--- config.mk ---
export PLATFORM = asap7
export DESIGN_NAME = depacketizer_vc_flat
export DESIGN_NICKNAME = d
export VERILOG_FILES = /design/src/rtl/depacketizer_vc_if.sv /design/src/rtl/depacketizer_vc.sv /design/src/flat_wrapper.sv
export SDC_FILE = /design/constraint.sdc
export NUM_CORES = 1
export LEC_CHECK = 0
export ABC_AREA = 1
export BUFFER_PORTS_ARGS = -buffer_cell BUFx2_ASAP7_75t_R
export CAP_MARGIN = 20
export CORE_ASPECT_RATIO = 1.75
export CORE_MARGIN = 2.5
export CORE_UTILIZATION = 50
export CORNER = BC
export DETAILED_ROUTE_END_ITERATION = 12
export PLACE_DENSITY = 0.91
export SETUP_SLACK_MARGIN = 2.0
export SLEW_MARGIN = 10
export SYNTH_ARGS = -nofsm -noshare
export SYNTH_HDL_FRONTEND = slang
export SYNTH_SLANG_ARGS = --single-unit
--- constraint.sdc ---
# times in ps, capacitances in fF
create_clock -name clk -period 210 [get_ports clk]
set_input_delay 42 -clock clk [delete_from_list [all_inputs] [get_ports clk]]
set_output_delay 42 -clock clk [all_outputs]
set_load 0.5 [all_outputs]
--- src/rtl/depacketizer_vc_if.sv ---
// depacketizer_vc_if: bundles the NoC-side flit port and the user-side
// packet port of the VC depacketizer.
//
// Handshakes:
//   flit side   : a flit moves when flit_in[FLIT_WIDTH-1] (its valid bit) and
//                 ready_out are both high at a clk edge.
//   packet side : a packet moves when valid_out and ready_in are both high at
//                 a clk edge; while valid_out is high and ready_in is low,
//                 data_out/dst_out/vc_out/nflits_out hold still.
// master is the depacketizer side, slave is the router/user side.
interface depacketizer_vc_if #(
  parameter int ADDRESS_WIDTH    = 4,
  parameter int VC_ADDRESS_WIDTH = 1,
  parameter int FLIT_WIDTH       = 36,
  parameter int WIDTH_OUT        = 124
);
  logic [FLIT_WIDTH-1:0]       flit_in;
  logic                        ready_out;
  logic [WIDTH_OUT-1:0]        data_out;
  logic [ADDRESS_WIDTH-1:0]    dst_out;
  logic [VC_ADDRESS_WIDTH-1:0] vc_out;
  logic [2:0]                  nflits_out;
  logic                        valid_out;
  logic                        ready_in;
  logic                        error_out;

  modport master (
    input  flit_in, ready_in,
    output ready_out, data_out, dst_out, vc_out, nflits_out, valid_out, error_out
  );

  modport slave (
    output flit_in, ready_in,
    input  ready_out, data_out, dst_out, vc_out, nflits_out, valid_out, error_out
  );
endinterface

--- src/rtl/depacketizer_vc.sv ---
// depacketizer_vc: reassembles head/body/tail flits from a NoC output port
// into one wide word presented with its destination and VC.
// Optional macro DEPACKETIZER_VC_CHECK_EN: when defined, body/tail flits
// whose vc field differs from the head's vc abort the packet with an error.
module depacketizer_vc #(
  parameter int ADDRESS_WIDTH    = 4,
  parameter int VC_ADDRESS_WIDTH = 1,
  parameter int FLIT_WIDTH       = 36,
  parameter int MAX_FLITS        = 4,
  parameter int WIDTH_OUT        = 124
) (
  input  logic              clk,
  input  logic              rst,
  depacketizer_vc_if.master bus,
  output logic [1:0]        state_dbg_o
);

  // Payload bits per flit and data bits carried by the head flit.
  localparam int P = FLIT_WIDTH - 3 - VC_ADDRESS_WIDTH;
  localparam int H = P - ADDRESS_WIDTH;
  localparam logic [2:0] LAST_IDX = 3'(MAX_FLITS - 1);

  typedef enum logic [1:0] {
    S_IDLE    = 2'd0,
    S_COLLECT = 2'd1,
    S_HOLD    = 2'd2
  } state_t;

  state_t                      state_q;
  logic [2:0]                  count_q;
  logic [WIDTH_OUT-1:0]        data_q;
  logic [ADDRESS_WIDTH-1:0]    dst_q;
  logic [VC_ADDRESS_WIDTH-1:0] vc_q;
  logic [2:0]                  nflits_q;
  logic                        valid_q;
  logic                        error_q;

  // Flit field decode.
  logic                        f_valid;
  logic                        f_head;
  logic                        f_tail;
  logic [VC_ADDRESS_WIDTH-1:0] f_vc;
  logic [P-1:0]                f_payload;
  logic [WIDTH_OUT-1:0]        head_word;

  assign f_valid   = bus.flit_in[FLIT_WIDTH-1];
  assign f_head    = bus.flit_in[FLIT_WIDTH-2];
  assign f_tail    = bus.flit_in[FLIT_WIDTH-3];
  assign f_vc      = bus.flit_in[FLIT_WIDTH-4 -: VC_ADDRESS_WIDTH];
  assign f_payload = bus.flit_in[P-1:0];
  assign head_word = {{(WIDTH_OUT-H){1'b0}}, f_payload[H-1:0]};

  // Holding a packet blocks new flits unless the packet leaves this cycle,
  // which lets single-flit packets stream at one per cycle.
  logic ready;
  logic accept;
  logic capture;
  logic vc_bad;

  assign ready   = !rst && ((state_q != S_HOLD) || bus.ready_in);
  assign accept  = f_valid && ready;
  assign capture = accept && f_head;

`ifdef DEPACKETIZER_VC_CHECK_EN
  assign vc_bad = (f_vc != vc_q);
`else
  assign vc_bad = 1'b0;
`endif

  // Packet FSM: capture heads, fill body slots, hold the result until taken.
  always_ff @(posedge clk) begin
    if (rst) begin
      state_q  <= S_IDLE;
      count_q  <= 3'd0;
      data_q   <= '0;
      dst_q    <= '0;
      vc_q     <= '0;
      nflits_q <= 3'd0;
      valid_q  <= 1'b0;
      error_q  <= 1'b0;
    end else begin
      error_q <= 1'b0;
      if (capture) begin
        // A head always starts a fresh packet; arriving mid-packet is an error.
        data_q <= head_word;
        dst_q  <= f_payload[P-1 -: ADDRESS_WIDTH];
        vc_q   <= f_vc;
        if (f_tail || (MAX_FLITS == 1)) begin
          state_q  <= S_HOLD;
          valid_q  <= 1'b1;
          nflits_q <= 3'd1;
          count_q  <= 3'd0;
          error_q  <= (state_q == S_COLLECT) || !f_tail;
        end else begin
          state_q <= S_COLLECT;
          valid_q <= 1'b0;
          count_q <= 3'd1;
          error_q <= (state_q == S_COLLECT);
        end
      end else begin
        case (state_q)
          S_IDLE: begin
            if (accept) error_q <= 1'b1;
          end
          S_COLLECT: begin
            if (accept) begin
              if (vc_bad) begin
                error_q <= 1'b1;
                state_q <= S_IDLE;
                count_q <= 3'd0;
              end else begin
                for (int k = 1; k < MAX_FLITS; k++) begin
                  if (count_q == 3'(k)) data_q[H+P*(k-1) +: P] <= f_payload;
                end
                if (f_tail || (count_q == LAST_IDX)) begin
                  // Slot table full without a tail is reported but still delivered.
                  state_q  <= S_HOLD;
                  valid_q  <= 1'b1;
                  nflits_q <= count_q + 3'd1;
                  count_q  <= 3'd0;
                  error_q  <= !f_tail;
                end else begin
                  count_q <= count_q + 3'd1;
                end
              end
            end
          end
          S_HOLD: begin
            if (bus.ready_in) begin
              valid_q <= 1'b0;
              state_q <= S_IDLE;
              if (accept) error_q <= 1'b1;
            end
          end
          default: state_q <= S_IDLE;
        endcase
      end
    end
  end

  assign bus.ready_out  = ready;
  assign bus.data_out   = data_q;
  assign bus.dst_out    = dst_q;
  assign bus.vc_out     = vc_q;
  assign bus.nflits_out = nflits_q;
  assign bus.valid_out  = valid_q;
  assign bus.error_out  = error_q;
  assign state_dbg_o    = state_q;

endmodule

--- src/flat_wrapper.sv ---
// flat-port wrapper written by rule: the top's interface ports become plain ports
module depacketizer_vc_flat 
#(
  parameter int ADDRESS_WIDTH    = 4,
  parameter int VC_ADDRESS_WIDTH = 1,
  parameter int FLIT_WIDTH       = 36,
  parameter int MAX_FLITS        = 4,
  parameter int WIDTH_OUT        = 124
)
  (clk, rst, state_dbg_o, bus_flit_in, bus_ready_in, bus_ready_out, bus_data_out, bus_dst_out, bus_vc_out, bus_nflits_out, bus_valid_out, bus_error_out);
  depacketizer_vc_if #(.ADDRESS_WIDTH(ADDRESS_WIDTH), .VC_ADDRESS_WIDTH(VC_ADDRESS_WIDTH), .FLIT_WIDTH(FLIT_WIDTH), .WIDTH_OUT(WIDTH_OUT)) bus_i ();
  input  logic clk;
  input  logic rst;
  output logic [1:0] state_dbg_o;
  input wire logic [$bits(bus_i.flit_in)-1:0] bus_flit_in;
  input wire logic [$bits(bus_i.ready_in)-1:0] bus_ready_in;
  output wire logic [$bits(bus_i.ready_out)-1:0] bus_ready_out;
  output wire logic [$bits(bus_i.data_out)-1:0] bus_data_out;
  output wire logic [$bits(bus_i.dst_out)-1:0] bus_dst_out;
  output wire logic [$bits(bus_i.vc_out)-1:0] bus_vc_out;
  output wire logic [$bits(bus_i.nflits_out)-1:0] bus_nflits_out;
  output wire logic [$bits(bus_i.valid_out)-1:0] bus_valid_out;
  output wire logic [$bits(bus_i.error_out)-1:0] bus_error_out;
  assign bus_i.flit_in = bus_flit_in;
  assign bus_i.ready_in = bus_ready_in;
  assign bus_ready_out = bus_i.ready_out;
  assign bus_data_out = bus_i.data_out;
  assign bus_dst_out = bus_i.dst_out;
  assign bus_vc_out = bus_i.vc_out;
  assign bus_nflits_out = bus_i.nflits_out;
  assign bus_valid_out = bus_i.valid_out;
  assign bus_error_out = bus_i.error_out;
  depacketizer_vc #(.ADDRESS_WIDTH(ADDRESS_WIDTH), .VC_ADDRESS_WIDTH(VC_ADDRESS_WIDTH), .FLIT_WIDTH(FLIT_WIDTH), .MAX_FLITS(MAX_FLITS), .WIDTH_OUT(WIDTH_OUT)) u_core (.clk(clk), .rst(rst), .bus(bus_i), .state_dbg_o(state_dbg_o));
endmodule
==> results of run 1 <==
[worst max path at each step]
| stage | endpoint |
|---|---|
| after detailed placement | u_core.count_q[0]$_SDFFE_PP0P_ |
| after CTS | u_core.bus.valid_out$_SDFFE_PP0P_ |
| after floorplan | u_core.bus.data_out[80]$_SDFFE_PP0P_ |
| final | u_core.bus.data_out[90]$_SDFFE_PP0P_ |
| after global placement | u_core.count_q[0]$_SDFFE_PP0P_ |
| after global routing | u_core.bus.data_out[45]$_SDFFE_PP0P_ |
[registers in the layout (all words and copies together), names as in the netlist]
| register | cells |
|---|---|
| u_core.bus.data_out | 124 |
| u_core.bus.dst_out | 4 |
| u_core.bus.nflits_out | 3 |
| u_core.count_q | 3 |
| u_core.state_dbg_o | 2 |
| u_core.bus.error_out | 1 |
| u_core.bus.valid_out | 1 |
| u_core.bus.vc_out | 1 |
[worst max-delay path: cells and delay by family, from the launching register on]
family	cells	cell delay, ps
flops	1	43
simple gates	2	54
buf+inv	3	51
compound gates	1	10
[layout make-up]
| type | count | area, µm² | share of cell area [%] |
|---|---|---|---|
| flip-flops and latches | 139 | 40.53 | 33.97 |
| well taps | 132 | 3.849 | 3.226 |
| clock buffers | 29 | 6.386 | 5.352 |
| clock inverters | 3 | 0.2770 | 0.2322 |
| inverters | 178 | 7.844 | 6.574 |
| multi-input cells | 381 | 42.25 | 35.41 |
| repair buffers | 223 | 18.18 | 15.24 |
[cell usage in the layout (no fill, tap or decap)]
cell	count
NAND2x2	4
INVx2	2
NAND2x1	8
XOR2x2	1
NOR3x1	1
BUFx4	1
BUFx4f	1
BUFx2	178
DFFHQNx1	139
NAND3x1	5
BUFx24	5
BUFx12	4
AOI211x1	2
INVx5	2
NOR2x1	8
AND2x2	1
INVx3	2
NAND3x2	1
AND4x2	1
OAI21x1	72
XNOR2x2	1
BUFx6f	13
BUFx3	33
AND4x1	1
AO21x1	1
INVx1	175
NOR2x2	1
OR4x1	64
AOI21x1	106
OA21x2	101
OR3x2	2
BUFx10	17
[cell families after synthesis]
group                  share of synthesized area (%)
XOR/XNOR                                      0.3368
AND/OR/NAND/NOR                                10.72
flip-flops                                     42.56
buffers and inverters                          13.30
AO/OA/AOI/OAI                                  33.08
[layer usage]
layer	wire length, µm	share of wire [%]	track usage (%)	vias to the layer above
M1	-	-	-	2835
M4	243	10	3.653	122
M6	0	0	0	0
M2	762	32	14.32	3753
M5	169	7.1	3.736	0
M7	0	0	0	-
M3	1211	51	17.06	449
[what timing repair did]
action | CTS | global route
setup endpoints to repair | 2 | 45
endpoints found under the hold margin | 0 | 0
resized for setup | 1 | 2
setup buffers | 1 | 1
pin swaps | 1 | 2
hold buffers | 0 | 0
[stage by stage]
step                      power [mW]  hold slack (ps)  setup slack [ps]  setup TNS, ps
final                          2.530            4.378            -2.651         -7.144
after CTS                      2.537            2.554             4.045              0
after floorplan                1.201            42.51             3.206              0
after global placement         1.266            42.95             1.933              0
after detailed placement       1.267            43.27            -2.199         -2.199
after global routing           2.579            1.588            -3.235         -11.36
[power breakdown]
group / total [mW] / switching [mW] / leakage [nW] / internal, mW
logic: 0.216 / 0.127 / 49.0 / 0.0889
registers: 1.02 / 0.00468 / 22.9 / 1.02
clock network: 1.29 / 0.424 / 6.38 / 0.868
==> reports/qor.log, run 1 <==
INFO  outcome        run_status=complete, but fails checks
INFO  outcome        failed_checks=setup timing
INFO  global_route   grt_use_total=7.987%
INFO  drt            route.antenna.remaining_nets=0
INFO  setup_path     setup.worst_path.start_class=flip-flop
INFO  floorplan      floorplan.die.height=23.26µm
INFO  place          dpl.cell_count=1051
INFO  clocking       path_clk_slew=13ps
INFO  timing         finalClockSkew=3.986ps
INFO  place          dp_hpwl=1.883mm
INFO  drt            detail_route.vias_per_cell=6.598
INFO  min_path       worstHoldPathType=primary input to flip-flop
INFO  setup_path     timing.rr.start=u_core.state_dbg_o[0]$_SDFFE_PP0P_
INFO  yosys          synth.yosys.seq_area_share=42.56%
INFO  timing         relSlewSlack=57.38%
INFO  clocking       cts_sinks=139
INFO  setup_path     endpoint_kind=flip-flop
INFO  yosys          synthesis.yosys.warnings=1
INFO  floorplan      floorplan.die.width=15.43µm
INFO  yosys          ys_ff_latch=139
INFO  yosys          yosys.area.top_type=DFFHQNx1
INFO  finish         ratio_of_cells_with_drive_above_1_in_the_final_layout=38.93%
INFO  setup_path     critPathArrivalTime=265ps
INFO  setup_path     startpoint=u_core.state_dbg_o[0]$_SDFFE_PP0P_
INFO  yosys          yosys.cell_types.count=25
INFO  drt            detailed_route_wire_length_per_cell=2.200µm
INFO  floorplan      floorplan.io_pins=176
INFO  yosys          netlist_top_cells_count=INVx1 (176), DFFHQNx1 (139), AOI21x1 (106)
INFO  timing         postLayoutSetupSlackWorst=-2.651ps
INFO  global_route   via_count_of_the_first_global_routing_pass=6788
INFO  clocking       cts_buffer_depth=2
INFO  clocking       root_buffer=BUFx4
INFO  place          gp_congestion=0.5498
INFO  drt            via_count=7159
INFO  setup_path     path_cells=INVx3, BUFx3, NAND2x2, BUFx24, OR4x1, AOI21x1
INFO  pwr            power.ir.vdd_worst=0.01350V
INFO  job            max_cap_viols=0
INFO  setup_path     regToRegSetupSlack=-3ps
INFO  yosys          share_of_the_synthesized_area_in_the_top_cell_type=42.56%
INFO  floorplan      die_area=358.9µm²
INFO  yosys          synth_fp_nets=799
INFO  finish         layout.core_utilization=64.58%
INFO  clocking       cts_tree=done
INFO  timing         fmax=4703MHz
INFO  drt            drc_violations_left=0
INFO  place          placed_standard_cell_area=112.3µm²
INFO  pwr            power.density=21210nW/µm²
INFO  floorplan      start_util=51.55%
INFO  min_path       hold_depth=3
INFO  min_path       hp-start=bus_flit_in[32]
INFO  global_route   grt_start_max_net_pins=67
INFO  setup_path     critPathSlowestCell=OR4x1
INFO  finish         finish.instance_area=119.3µm²
INFO  finish         fin_cells=1085
INFO  global_route   grt_overflow_total=0
INFO  timing         post-route-min-period=212.7ps
INFO  setup_path     timing.critical_path.fanout_max=66
INFO  drt            detailedRoute.firstIterationViolations=155
INFO  pwr            power.leakage=78.27nW
INFO  finish         layout.filler_cells=879
INFO  clocking       htree_levels=4
INFO  yosys          synth_most_common_cell=INVx1
INFO  global_route   wire_length_of_the_first_global_routing_pass=3.671mm
INFO  setup_path     required_worst_endpoint=262ps
INFO  yosys          main_flop_type_after_synthesis=DFFHQNx1
INFO  yosys          synthesis.area_per_instance=0.1253µm²
INFO  setup_path     r2r.worst_path.cells=6
INFO  clocking       cts_inserted_buffers=17
INFO  setup_path     worst_path_largest_cell_delay=44ps
INFO  yosys          netlist_area=95.24µm²
INFO  timing         report.final.hold_viol_count=0
INFO  floorplan      placement_rows=66
INFO  place          buffer_ports.inserted=175
INFO  setup_path     critical_path_class=flip-flop to flip-flop
INFO  finish         n_antenna_cell=0
INFO  finish         finish.net_count=979
INFO  timing         timing.final.crit_share=101.3%
INFO  drt            detailedRoute.firstPassIterationCount=4
INFO  timing         timing_worst_slew_pin_value=136.4ps
INFO  floorplan      core_area=184.8µm²
INFO  timing         finalMaxSlewViolations=0
INFO  timing         rsz0062_at_grt=yes
INFO  yosys          synth.area.top_cells=DFFHQNx1 (43%), AOI21x1 (13%), OA21x2 (11%)
INFO  timing         report.final.setup_viol=5
INFO  yosys          async_flop_share=0%
INFO  drt            drt-total-wl=2.387mm
INFO  min_path       timing.hold.worst_endpoint=u_core.bus.vc_out$_SDFFE_PP0P_
INFO  setup_path     rr_endpoint=u_core.bus.data_out[90]$_SDFFE_PP0P_
INFO  finish         flow.area_growth_from_synthesis=25.29%
INFO  clocking       clk-insertion-delay-late=62ps
INFO  yosys          synth_cells=760
Note: power is estimated with default switching activity, not from simulation.
==> run 2: changes to the inputs <==
--- a/config.mk
+++ b/config.mk
@@ -5,12 +5,11 @@
 export SDC_FILE = /design/constraint.sdc
 export NUM_CORES = 1
 export LEC_CHECK = 0
-export ABC_AREA = 1
 export BUFFER_PORTS_ARGS = -buffer_cell BUFx2_ASAP7_75t_R
 export CAP_MARGIN = 20
 export CORE_ASPECT_RATIO = 1.75
 export CORE_MARGIN = 2.5
-export CORE_UTILIZATION = 50
+export CORE_UTILIZATION = 49
 export CORNER = BC
 export DETAILED_ROUTE_END_ITERATION = 12
 export PLACE_DENSITY = 0.91
==> run 2 against run 1 <==
  * Critical endpoint is now bus_ready_out
  * Clock power shrank 4%
  * The flow still finishes with violations (setup timing)
  * Utilization shrank 0.18 points
  * Sequential power barely moved
==> reports/qor.log, run 2 <==
INFO  job            max_cap_viols=0 [unchanged]
INFO  place          placed_standard_cell_area=100.4µm² [was 112.3 µm²]
INFO  clocking       htree_levels=4 [unchanged]
INFO  yosys          async_flop_share=0% [unchanged]
INFO  timing         fmax=4737MHz [was 4703 MHz]
INFO  timing         report.final.hold_viol_count=0 [unchanged]
INFO  place          dp_worst_setup_slack=7.900ps [was -2.199 ps]
INFO  drt            route.antenna.remaining_nets=0 [unchanged]
INFO  floorplan      start_util=50.42% [was 51.55%]
INFO  setup_path     endpoint_kind=primary output [was flip-flop]
INFO  yosys          yosys.cell_types.count=30 [was 25]
INFO  clocking       cts_sinks=139 [unchanged]
INFO  setup_path     rr_endpoint=u_core.bus.data_out[122]$_SDFFE_PP0P_ [was u_core.bus.data_out[90]$_SDFFE_PP0P_]
INFO  floorplan      floorplan.io_pins=176 [unchanged]
INFO  global_route   grt_overflow_total=0 [unchanged]
INFO  outcome        failed_checks=setup timing [unchanged]
INFO  global_route   grt_use_total=8.122% [was 7.987%]
INFO  timing         timing_worst_slew_pin_value=65.66ps [was 136.4 ps]
INFO  yosys          synth_cells=649 [was 760]
INFO  yosys          ys_ff_latch=139 [unchanged]
INFO  timing         postLayoutSetupSlackWorst=-1.100ps [was -2.651 ps]
INFO  pwr            power.density=22330nW/µm² [was 21210 nW/µm²]
INFO  yosys          netlist_top_cells_count=INVx1 (140), DFFHQNx1 (139), OA211x2 (132) [was INVx1 (176), DFFHQNx1 (139), AOI21x1 (106)]
INFO  outcome        run_status=complete, but fails checks [unchanged]
INFO  finish         finish.instance_area=108.3µm² [was 119.3 µm²]
INFO  timing         report.final.setup_viol=1 [was 5]
INFO  timing         relSlewSlack=79.48% [was 57.38%]
INFO  clocking       path_clk_slew=14ps [was 13 ps]
INFO  finish         largest_reg_flops=124 [unchanged]
INFO  yosys          synth_most_common_cell=INVx1 [unchanged]
INFO  setup_path     timing.rr.start=u_core.state_dbg_o[0]$_SDFFE_PP0P_ [unchanged]
INFO  clocking       clk-insertion-delay-late=62ps [about the same]
INFO  yosys          synth.area.top_cells=DFFHQNx1 (48%), OA211x2 (18%), INVx1 (7.2%) [was DFFHQNx1 (43%), AOI21x1 (13%), OA21x2 (11%)]
INFO  yosys          synthesis.yosys.warnings=1 [unchanged]
INFO  pwr            power.ir.vdd_worst=0.01204V [was 0.01350 V]
INFO  drt            route.m4.wl=269µm [was 243 µm]
INFO  min_path       timing.hold.worst_endpoint=u_core.bus.data_out[90]$_SDFFE_PP0P_ [was u_core.bus.vc_out$_SDFFE_PP0P_]
INFO  pwr            power.leakage=75.38nW [was 78.27 nW]
INFO  floorplan      core_area=168.1µm² [was 184.8 µm²]
INFO  yosys          netlist_area=84.75µm² [was 95.24 µm²]
INFO  floorplan      floorplan.die.height=22.40µm [was 23.26 µm]
INFO  finish         layout.core_utilization=64.40% [was 64.58%]
INFO  min_path       hp-start=bus_flit_in[30] [was bus_flit_in[32]]
INFO  drt            via_count=6609 [was 7159]
INFO  setup_path     regToRegSetupSlack=5ps [was -3 ps]
INFO  setup_path     critPathArrivalTime=169ps [was 265 ps]
INFO  drt            routedLengthm2=700µm [was 762 µm]
INFO  drt            detailedRoute.firstPassIterationCount=3 [was 4]
INFO  finish         n_antenna_cell=0 [unchanged]
INFO  place          dp_hpwl=1.742mm [was 1.883 mm]
INFO  yosys          synthesis.area_per_instance=0.1306µm² [was 0.1253 µm²]
INFO  finish         finish.net_count=883 [was 979]
INFO  timing         finalClockSkew=3.579ps [was 3.986 ps]
INFO  floorplan      placement_rows=63 [was 66]
INFO  yosys          main_flop_type_after_synthesis=DFFHQNx1 [unchanged]
INFO  place          buffer_ports.inserted=175 [unchanged]
INFO  floorplan      die_area=334.6µm² [was 358.9 µm²]
INFO  timing         post-route-min-period=211.1ps [was 212.7 ps]
INFO  yosys          synth_fp_nets=688 [was 799]
INFO  drt            detailedRoute.firstIterationViolations=122 [was 155]
INFO  setup_path     r2r.worst_path.cells=7 [was 6]
INFO  drt            wl_m3=1.236mm [was 1.211 mm]
INFO  finish         ratio_of_cells_with_drive_above_1_in_the_final_layout=47.72% [was 38.93%]
INFO  finish         flow.area_growth_from_synthesis=27.73% [was 25.29%]
INFO  place          gp_congestion=0.5520 [was 0.5498]
INFO  pwr            fin_total_pwr=2.417mW [was 2.530 mW]
INFO  min_path       worstHoldPathType=primary input to flip-flop [unchanged]
INFO  setup_path     setup.worst_path.start_class=flip-flop [unchanged]
INFO  global_route   via_count_of_the_first_global_routing_pass=6007 [was 6788]
INFO  timing         rsz0062_at_grt=yes [unchanged]
INFO  setup_path     timing.critical_path.fanout_max=2 [was 66]
INFO  drt            drt-total-wl=2.346mm [was 2.387 mm]
INFO  min_path       hold_depth=2 [was 3]
INFO  finish         most-common-layout-cells=BUFx2 (185), INVx1 (140), DFFHQNx1 (137) [was BUFx2 (178), INVx1 (175), DFFHQNx1 (139)]
INFO  clocking       cts_inserted_buffers=17 [unchanged]
INFO  drt            drc_violations_left=0 [unchanged]
INFO  finish         layout.filler_cells=778 [was 879]
INFO  drt            detail_route.vias_per_cell=6.723 [was 6.598]
INFO  yosys          synth.yosys.seq_area_share=47.82% [was 42.56%]
INFO  setup_path     critical_path_class=flip-flop to primary output [was flip-flop to flip-flop]
INFO  finish         most_common_cell_after_layout_fill_and_taps_aside=BUFx2 [unchanged]
INFO  global_route   grt_start_max_net_pins=38 [was 67]
INFO  clocking       root_buffer=BUFx4 [unchanged]
INFO  drt            detailed_route_wire_length_per_cell=2.387µm [was 2.200 µm]
INFO  clocking       cts_buffer_depth=2 [unchanged]
INFO  timing         timing.final.crit_share=100.5% [was 101.3%]
INFO  timing         finalMaxSlewViolations=0 [unchanged]
INFO  yosys          yosys.area.top_type=DFFHQNx1 [unchanged]
INFO  floorplan      floorplan.die.width=14.94µm [was 15.43 µm]
INFO  yosys          share_of_the_synthesized_area_in_the_top_cell_type=47.82% [was 42.56%]
INFO  clocking       cts_tree=done [unchanged]
INFO  setup_path     required_worst_endpoint=168ps [was 262 ps]
INFO  global_route   wire_length_of_the_first_global_routing_pass=3.411mm [was 3.671 mm]
[run 2: changes by cell type after synthesis, moves of 57 or more]
cell	previous run	this run
NAND2x1	11	68
OAI21x1	72	2
OA21x2	101	2
OR4x1	64	0
OA211x2	0	132
AOI21x1	106	2
[run 2: critical path, stage by stage, from the launching register on]
cell	delay, ps
DFFHQNx2	44
BUFx6f	15
OR3x1	20
AND2x2	15
BUFx3	12
[run 2: area by class of cell]
type	instances	area (µm²)	area share [%]
clock inverters	8	0.7290	0.6734
repair buffers	228	18.21	16.82
multi-input cells	315	33.04	30.52
well taps	126	3.674	3.394
flip-flops and latches	139	40.56	37.47
clock buffers	24	5.657	5.226
inverters	143	6.386	5.899
[run 2: kinds of logic (layout without fill, tap and decap cells)]
logic type | after synthesis | after routing | synth area share (%)
flip-flops | 139 | 139 | 47.82
buffers and inverters | 195 | 403 | 13.19
AO/OA/AOI/OAI | 183 | 183 | 24.08
AND/OR/NAND/NOR | 130 | 130 | 14.52
XOR/XNOR | 2 | 2 | 0.3785
[run 2: metal layers]
layer / vias to the layer above / share of wire, % / global-route usage (%)
M1: 2538 / - / -
M6: 0 / 0 / 0
M5: 2 / 6.0 / 3.653
M4: 129 / 11 / 3.709
M3: 494 / 53 / 17.99
M2: 3446 / 30 / 13.92
M7: - / 0 / 0
[run 2: how the worst max path moves through the flow]
stage,end,start,cells after the start
finish,bus_ready_out,u_core.state_dbg_o[1]$_SDFFE_PP0P_,4
global route,bus_ready_out,u_core.state_dbg_o[0]$_SDFFE_PP0P_,4
CTS,bus_ready_out,u_core.state_dbg_o[1]$_SDFFE_PP0P_,4
detailed placement,u_core.count_q[1]$_SDFFE_PP0P_,bus_flit_in[35],8
global placement,u_core.bus.data_out[67]$_SDFFE_PP0P_,rst,7
floorplan,u_core.bus.data_out[31]$_SDFFE_PP0P_,rst,7
[run 2: timing repair]
action / 4_1_cts / 5_1_grt
hold endpoints to repair: 0 / 17
setup buffers: 3 / 2
cloned: 0 / 1
pin swaps: 2 / 1
setup endpoints to repair: 1 / 20
gates resized for setup: 6 / 3
hold buffers: 0 / 10
[run 2: per-stage QoR]
step                cells  TNS [ps]  hold slack (ps)
global placement      936         0            40.90
CTS                   970    -4.403           0.4537
detailed placement    936         0            40.25
floorplan             649         0            38.97
global route          983    -10.88           0.3325
finish                983    -1.100            3.704
[run 2: report_power, final]
part | leakage, nW | switching [mW] | internal, mW
sequential | 23.0 | 0.00630 | 1.02
combinational | 46.3 | 0.0783 | 0.0719
clock | 6.09 | 0.444 | 0.797
total | 75.4 | 0.528 | 1.89
==> run 3: changes to the inputs <==
--- a/config.mk
+++ b/config.mk
@@ -8,7 +8,7 @@
 export BUFFER_PORTS_ARGS = -buffer_cell BUFx2_ASAP7_75t_R
 export CAP_MARGIN = 20
 export CORE_ASPECT_RATIO = 1.75
-export CORE_MARGIN = 2.5
+export CORE_MARGIN = 1.5
 export CORE_UTILIZATION = 49
 export CORNER = BC
 export DETAILED_ROUTE_END_ITERATION = 12
==> run 3 against run 2 <==
  * The run still ends with setup timing unresolved
  * Design area down 0.31%
  * Utilization down 0.20 points
  * Setup slack worse by 1.6 ps
  * Register-to-register slack better by 5 ps
  * Final cell count down 0.31%
  * Die area down 21%
  * Flip-flop and latch count unchanged
  * Sequential power about the same
  * Worst hold slack worse by 0.61 ps
  * Largest power group unchanged
  * Combinational power about the same
  * Non-clock buffer count down 3
  * Critical path type unchanged
  * Total power about the same
==> reports/qor.log, run 3 (same netlist as run 2, synthesis figures left out) <==
INFO  drt            route.m4.wl=215µm [was 269 µm]
INFO  setup_path     critical_path_class=flip-flop to primary output [unchanged]
INFO  clocking       path_clk_slew=12ps [was 14 ps]
INFO  timing         postLayoutSetupSlackWorst=-2.652ps [was -1.100 ps]
INFO  pwr            power.density=22410nW/µm² [was 22330 nW/µm²]
INFO  timing         finalMaxSlewViolations=0 [unchanged]
INFO  setup_path     worst_path_largest_cell_delay=44ps [about the same]
INFO  timing         timing_worst_slew_pin_value=82.51ps [was 65.66 ps]
INFO  global_route   wire_length_of_the_first_global_routing_pass=3.199mm [was 3.411 mm]
INFO  clocking       clk-insertion-delay-late=62ps [about the same]
INFO  outcome        failed_checks=setup timing [unchanged]
INFO  finish         layout.core_utilization=64.20% [was 64.40%]
INFO  setup_path     critPathArrivalTime=171ps [was 169 ps]
INFO  job            max_cap_viols=0 [unchanged]
INFO  floorplan      placement_rows=63 [unchanged]
INFO  place          placed_standard_cell_area=99.79µm² [was 100.4 µm²]
INFO  finish         finish.net_count=880 [was 883]
INFO  timing         rsz0062_at_grt=yes [unchanged]
INFO  timing         final_layout_setup_total_negative_slack=-2.652ps [was -1.100 ps]
INFO  floorplan      floorplan.io_pins=176 [unchanged]
INFO  finish         most_common_cell_after_layout_fill_and_taps_aside=BUFx2 [unchanged]
INFO  drt            detailedRoute.firstPassIterationCount=4 [was 3]
INFO  timing         post-route-min-period=212.7ps [was 211.1 ps]
INFO  clocking       cts_tree=done [unchanged]
INFO  timing         hold-worst-slack=3.098ps [was 3.704 ps]
INFO  drt            route.antenna.remaining_nets=0 [unchanged]
INFO  place          dp_worst_setup_slack=5.809ps [was 7.900 ps]
INFO  global_route   via_count_of_the_first_global_routing_pass=6134 [was 6007]
INFO  setup_path     path_cells=BUFx6f, OR3x2, AND2x2, BUFx3 [was BUFx6f, OR3x1, AND2x2, BUFx3]
INFO  place          dp_hpwl=1.561mm [was 1.742 mm]
INFO  place          dpl.cell_count=931 [was 936]
INFO  finish         most-common-layout-cells=BUFx2 (188), INVx1 (140), DFFHQNx1 (138) [was BUFx2 (185), INVx1 (140), DFFHQNx1 (137)]
INFO  clocking       cts_sinks=139 [unchanged]
INFO  setup_path     endpoint_kind=primary output [unchanged]
INFO  clocking       root_buffer=BUFx4 [unchanged]
INFO  drt            detail_route.vias_per_cell=6.723 [about the same]
INFO  timing         report.final.hold_viol_count=0 [unchanged]
INFO  floorplan      core_area=168.1µm² [unchanged]
INFO  timing         fmax=4703MHz [was 4737 MHz]
INFO  setup_path     required_worst_endpoint=168ps [about the same]
INFO  floorplan      floorplan.die.width=12.94µm [was 14.94 µm]
INFO  timing         relSlewSlack=74.22% [was 79.48%]
INFO  pwr            power.leakage=75.11nW [was 75.38 nW]
INFO  drt            wl_m3=1.148mm [was 1.236 mm]
INFO  drt            drt-total-wl=2.140mm [was 2.346 mm]
INFO  drt            drc_violations_left=0 [unchanged]
INFO  clocking       cts_inserted_buffers=17 [unchanged]
INFO  finish         finish.instance_area=107.9µm² [was 108.3 µm²]
INFO  timing         finalClockSkew=3.209ps [was 3.579 ps]
INFO  place          gp_congestion=0.5350 [was 0.5520]
INFO  finish         layout.filler_cells=819 [was 778]
INFO  finish         flow.area_growth_from_synthesis=27.33% [was 27.73%]
INFO  outcome        run_status=complete, but fails checks [unchanged]
INFO  finish         fin_cells=980 [was 983]
INFO  clocking       cts_buffer_depth=2 [unchanged]
INFO  drt            detailed_route_wire_length_per_cell=2.184µm [was 2.387 µm]
INFO  floorplan      start_util=50.42% [unchanged]
INFO  floorplan      die_area=264.0µm² [was 334.6 µm²]
INFO  finish         largest_reg_flops=124 [unchanged]
INFO  place          buffer_ports.inserted=175 [unchanged]
INFO  global_route   grt_use_total=9.637% [was 8.122%]
INFO  clocking       htree_levels=4 [unchanged]
INFO  drt            detailedRoute.firstIterationViolations=198 [was 122]
INFO  floorplan      floorplan.die.height=20.40µm [was 22.40 µm]
INFO  timing         timing.final.crit_share=101.3% [was 100.5%]
INFO  setup_path     setup.worst_path.start_class=flip-flop [unchanged]
INFO  setup_path     timing.critical_path.fanout_max=2 [unchanged]
INFO  drt            routedLengthm2=630µm [was 700 µm]
INFO  timing         report.final.setup_viol=1 [unchanged]
INFO  pwr            fin_total_pwr=2.419mW [was 2.417 mW]
INFO  pwr            power.ir.vdd_worst=0.01041V [was 0.01204 V]
INFO  min_path       worstHoldPathType=primary input to flip-flop [unchanged]
INFO  global_route   grt_start_max_net_pins=43 [was 38]
INFO  finish         n_antenna_cell=0 [unchanged]
INFO  drt            via_count=6589 [was 6609]
INFO  setup_path     critPathSlowestCell=DFFHQNx2 [unchanged]
INFO  global_route   grt_overflow_total=0 [unchanged]
INFO  finish         ratio_of_cells_with_drive_above_1_in_the_final_layout=47.54% [was 47.72%]
[run 3: critical path, delay by kind of cell, from the launching register on]
kind | cells | cell delay [ps]
buffers and inverters | 2 | 27
DFF | 1 | 44
and+or+nand+nor | 2 | 37
[run 3: power breakdown]
part / switching (mW) / internal (mW)
clock: 0.442 / 0.803
combinational: 0.0773 / 0.0704
sequential: 0.00561 / 1.02
total: 0.525 / 1.89
[run 3: metal layers]
| metal | vias to the layer above | track usage (%) | share of wire (%) |
|---|---|---|---|
| M7 | - | 0 | 0 |
| M4 | 141 | 3.433 | 10 |
| M1 | 2532 | - | - |
| M5 | 2 | 4.111 | 6.8 |
| M3 | 458 | 21.74 | 54 |
| M2 | 3454 | 17.34 | 29 |
| M6 | 2 | 0 | 0 |
[run 3: final timing paths]
path	startpoint	slack (ps)	end	cells past startpoint
max reg2reg	u_core.state_dbg_o[0]$_SDFFE_PP0P_	10	u_core.bus.data_out[47]$_SDFFE_PP0P_	8
min reg2reg	u_core.bus.nflits_out[0]$_SDFFE_PP0P_	41	u_core.bus.nflits_out[0]$_SDFFE_PP0P_	1
min	bus_flit_in[31]	3	u_core.bus.data_out[91]$_SDFFE_PP0P_	2
max	u_core.state_dbg_o[1]$_SDFFE_PP0P_	-3	bus_ready_out	4
[run 3: layout make-up]
cell class / count / area, µm² / share of cell area (%)
clock inverter: 8 / 0.7290 / 0.6755
clock buffer: 24 / 5.701 / 5.282
sequential: 139 / 40.55 / 37.57
tap: 126 / 3.674 / 3.404
inverter: 143 / 6.371 / 5.904
multi-input combinational: 315 / 33.05 / 30.63
timing repair buffer: 225 / 17.85 / 16.54
[run 3: what timing repair did]
action	CTS	global route
pin swaps	1	2
endpoints found under the hold margin	0	21
setup buffers	5	1
gates resized for setup	4	4
setup endpoints to repair	1	10
hold buffers	0	12
